--- src/rtl/pwm_multichannel.sv ---
// pwm_multichannel: N-channel double-buffered PWM generator with tick prescaler and optional phase stagger
// Ports:
//   clk, reset     system clock; asynchronous active-high reset clearing all state
//   enable         1 = run counters; 0 = hold counters at 0, outputs low, active tracks shadow
//   presc          one counter tick every presc+1 clk cycles
//   stagger        1 = channel k phase-shifted by k*2^WIDTH/CHANNELS ticks
//   duty_wr        strobe writing duty_data into shadow[duty_sel]
//   duty_sel       target channel of a duty write
//   duty_data      new duty value
//   pwm_out        registered PWM outputs, bit k = channel k
//   period_start   one-clk pulse aligned with the main counter wrapping to 0
module pwm_multichannel #(
    parameter int CHANNELS = 4,
    parameter int WIDTH = 8,
    parameter int PRESC_W = 4,
    localparam int SEL_W = CHANNELS > 1 ? $clog2(CHANNELS) : 1
) (
    input  logic                clk,
    input  logic                reset,
    input  logic                enable,
    input  logic [PRESC_W-1:0]  presc,
    input  logic                stagger,
    input  logic                duty_wr,
    input  logic [SEL_W-1:0]    duty_sel,
    input  logic [WIDTH-1:0]    duty_data,
    output logic [CHANNELS-1:0] pwm_out,
    output logic                period_start
);
    localparam int OFF = (1 << WIDTH) / CHANNELS;
    logic [PRESC_W-1:0] pc;
    logic [WIDTH-1:0] cnt;
    logic [WIDTH-1:0] shadow [CHANNELS];
    logic [WIDTH-1:0] active [CHANNELS];
    logic [WIDTH-1:0] ph [CHANNELS];
    logic [CHANNELS-1:0] pwm_nxt;
    logic tick, boundary, wr_ok;
    assign tick = enable && pc == presc;
    assign boundary = tick && cnt == '1;
    assign wr_ok = duty_wr && 32'(duty_sel) < CHANNELS;
    always_comb begin
        pwm_nxt = '0;
        for (int k = 0; k < CHANNELS; k++) begin
            ph[k] = cnt + (stagger ? WIDTH'(k * OFF) : '0);
            pwm_nxt[k] = ph[k] < active[k];
        end
    end
    // pc > presc after a live presc change falls back to 0 on the next clk
    always_ff @(posedge clk or posedge reset) begin
        if (reset) begin
            pc <= '0;
            cnt <= '0;
            pwm_out <= '0;
            period_start <= 1'b0;
            for (int k = 0; k < CHANNELS; k++) begin
                shadow[k] <= '0;
                active[k] <= '0;
            end
        end else begin
            pc <= (!enable || pc >= presc) ? '0 : pc + 1'b1;
            cnt <= !enable ? '0 : cnt + WIDTH'(tick);
            pwm_out <= enable ? pwm_nxt : '0;
            period_start <= boundary;
            for (int k = 0; k < CHANNELS; k++)
                if (!enable || boundary) active[k] <= shadow[k];
            if (wr_ok) shadow[duty_sel] <= duty_data;
        end
    end
endmodule

--- config.mk ---
export PLATFORM = ihp-sg13g2
export DESIGN_NAME = pwm_multichannel
export DESIGN_NICKNAME = d
export VERILOG_FILES = /design/src/rtl/pwm_multichannel.sv
export SDC_FILE = /design/constraint.sdc
export NUM_CORES = 1
export LEC_CHECK = 0
export ABC_AREA = 1
export BUFFER_PORTS_ARGS = -buffer_cell sg13g2_buf_4
export CAP_MARGIN = 20
export CORE_MARGIN = 35
export CORE_UTILIZATION = 45
export CTS_CLUSTER_DIAMETER = 60
export CTS_CLUSTER_SIZE = 8
export DETAILED_ROUTE_END_ITERATION = 16
export PLACE_DENSITY = 0.73
export SLEW_MARGIN = 30
export SYNTH_ARGS = -nofsm -noshare
export SYNTH_HDL_FRONTEND = slang
export SYNTH_SLANG_ARGS = --single-unit
--- constraint.sdc ---
create_clock -name clk -period 2.4 [get_ports clk]
set_clock_uncertainty 0.2 [all_clocks]
set_input_delay 0.12 -clock clk [delete_from_list [all_inputs] [get_ports clk]]
set_output_delay 0.12 -clock clk [all_outputs]
set_load 0.01 [all_outputs]
==> flow_metrics.tcl <==
set metrics [dict create \
    max_slew.worst_pin.slew_ns 0.222 \
    final_common_cell "nand2_1" \
    route.antenna.remaining_nets 0 \
    timing.rr.end "active[17]$_DFFE_PP0P_" \
    via_count 3093 \
    synth-simple-area-share_pct 25.0 \
    maxCapViolations 0 \
    syn2layout_area_growth_pct 18.2 \
    final_nets 534 \
    drt_iter0_markers 173 \
    period_share_pct 92.0 \
    power_leakage_uw 0.476 \
    taps 0 \
    setup_violations 0 \
    start_kind "flop" \
    worst-path-buf-inv 5 \
    clock-sinks 81 \
    slew_headroom_pct 91.1 \
    io_buffers 23 \
    critical_path.endpoint_type "flop" \
    grtUsagemetal2_pct 10.8 \
    synth.avg_cell_area_um2 16.2 \
    grt.metal3_usage_pct 6.46 \
    timing.fmax_ghz 0.453 \
    cp_max_fo 8 \
    vdd_ir_drop_max_mv 7.57 \
    ys_ff_latch 81 \
    slew_viol_final 0 \
    clkTransAtPathRegs_ns 0.03 \
    powerDensity_mw_per_mm2 402 \
    start_util_pct 46.4 \
    rr_startpoint "pc[1]$_DFF_PP0_" \
    core_area_mm2 0.0150 \
    stdcell_area_mm2 0.00820 \
    clk_path_buf_depth 2 \
    fin_hold_ws_ns 0.0237 \
    die_w_um 194 \
    synth-seq-area-share_pct 57.2 \
    startpoint "pc[1]$_DFF_PP0_" \
    syn-cell-area_mm2 0.00694 \
    synth.distinct_cells 24 \
    pre_cts_ws_ns 0.473 \
    syn_inst 428 \
    drive_gt1_share_pct 14.8 \
    placed_area_mm2 0.00736 \
    r2r_cells 13 \
    synthXorXnorAreaFrac_pct 1.05 \
    cpLargestDelayFamily "buffers and inverters" \
    synth_comb_area_leader "simple AND/OR/NAND/NOR gates" \
    die-area_mm2 0.0377 \
    crit_path_cell_trace "nand2_1 -> nand3_1 -> dlygate4sd3_1 -> nor2b_2 -> nand4_1 -> buf_2 -> nor3_2 -> nand3_1 -> buf_1 -> buf_1 -> buf_1 -> nand3_1 -> nand2_1" \
    grt_pass1_vias 3105 \
    clk_latency_ns 0.34 \
    via_per_inst 5.86 \
    htree_num_levels 4 \
    yosysWarnings 1 \
    cpPeakStageDelay_ns 0.40 \
    min_path_cells 7 \
    ios 24 \
    most-common-layout-cells "nand2_1, dfrbpq_1, inv_1" \
    num_antenna_cells 0 \
    required_ns 2.42 \
    cts_root_buffer "buf_4" \
    holdPathEnd "cnt[1]$_DFF_PP0_" \
    post-route-util_pct 54.8 \
    worstHoldStart "presc[2]" \
    busiest_layer "Metal2" \
    antenna_found_initial 0 \
    synthFlopType "dfrbpq_1" \
    criticalPathCategory "flop to flop" \
    rows 32 \
    routed_wl_um 11400 \
    grt_max_degree 17 \
    routabilityCongestion 0.490 \
    cts_tree "done" \
    status "finished, violations left" \
    r2r_slack_ns 0.19 \
    synth_fp_nets 447 \
    post-route-drc-count 0 \
    drv_fanout 1 \
    grt_use_metal4_pct 0 \
    wl_per_cell_um 21.7 \
    metal2_length_um 6090 \
    arrival_ns 2.23 \
    critPathSlowestCell "dlygate4sd3_1" \
    grt_usage_pct 4.20 \
    synthMuxAreaShare_pct 0 \
    violations "max-fanout violations" \
    synth-compound-area-share_pct 10.4 \
    period_needed_ns 2.21 \
    wl_metal3_um 5000 \
    fin_ws_ns 0.192 \
    dr_wl_metal4_um 351 \
    die_h_um 194 \
    rsz0062_at_grt "false" \
    dr.pass1.iters 4 \
    cts_buffers 17 \
    grt_pass1_wl_um 18300 \
    dp_hpwl_um 8620 \
    grt-ovfl-total 0 \
    hold_path_class "input pin to flop" \
    tns_ns 0 \
    finalHoldViolations 0 \
]
-- worst max-delay path by stage --
stage	cells after the start	end	slack [ns]
after floorplan	1	active[0]$_DFFE_PP0P_	0.47
after global placement	11	active[9]$_DFFE_PP0P_	0.56
after detailed placement	11	active[17]$_DFFE_PP0P_	0.47
after CTS	12	active[17]$_DFFE_PP0P_	0.15
after global routing	13	active[17]$_DFFE_PP0P_	0.02
final	13	active[17]$_DFFE_PP0P_	0.19
-- state kept, by name (all words and copies together), names as in the netlist --
name	flops
pc	4
cnt	8
period_start	1
pwm_out	4
shadow	32
active	32
-- where the power goes --
part / total [uW] / switching (uW) / internal (uW)
combinational: 292 / 146 / 146
sequential: 2130 / 84.1 / 2050
clock: 871 / 350 / 521
total: 3300 / 580 / 2720
-- cell type report --
type	count	area [um2]
fillers	811	6770
inverters	41	225
clock inverters	15	81.6
multi-input cells	287	2530
repair buffers	87	1000
flip-flops and latches	81	3970
clock buffers	17	392
-- cells in the mapped netlist, types with 4 or more instances --
cell type / n / area share, %
nand2_1: 93 / 9.7
dfrbpq_1: 81 / 57
o21ai_1: 49 / 6.4
inv_1: 40 / 3.1
nand3_1: 40 / 5.2
nand2_2: 30 / 4.7
nor2_1: 19 / 2.0
a22oi_1: 18 / 2.8
buf_1: 11 / 1.1
a21oi_1: 8 / 1.0
nand2b_1: 8 / 1.0
nor3_1: 8 / 1.0
buf_8: 4 / 1.4
xor2_1: 4 / 0.84
-- stage by stage --
step | std cells | power, uW
6_report | 528 | 3300
5_1_grt | 528 | 3410
4_1_cts | 526 | 3320
3_5_place_dp | 472 | 2420
3_3_place_gp | 472 | 2400
2_1_floorplan | 428 | 2320
-- tightest hold or removal path, delay by kind of cell --
family,cells,cell delay [ns]
xor+xnor,1,0.09
buf+inv,2,0.10
simple gates,4,0.22
-- per-layer routing --
layer   vias up  part of all wire, %
Metal5        -                    0
Metal4        0                  3.1
Metal3       65                   44
Metal2     1369                   53
Metal1     1659                    -
-- logic make-up after synthesis --
group                  count (synthesis)
AND/OR/NAND/NOR                      206
flip-flops                            81
AO/OA/AOI/OAI                         76
buffers and inverters                 60
XOR/XNOR                               5
-- timing repair --
action                                  CTS  global route
endpoints found under the setup margin    0             7
hold buffers                             22             0
resized for setup                         0             0
endpoints found under the hold margin    48             0
setup buffers                             0             2
Note: power is estimated with default switching activity, not from simulation.
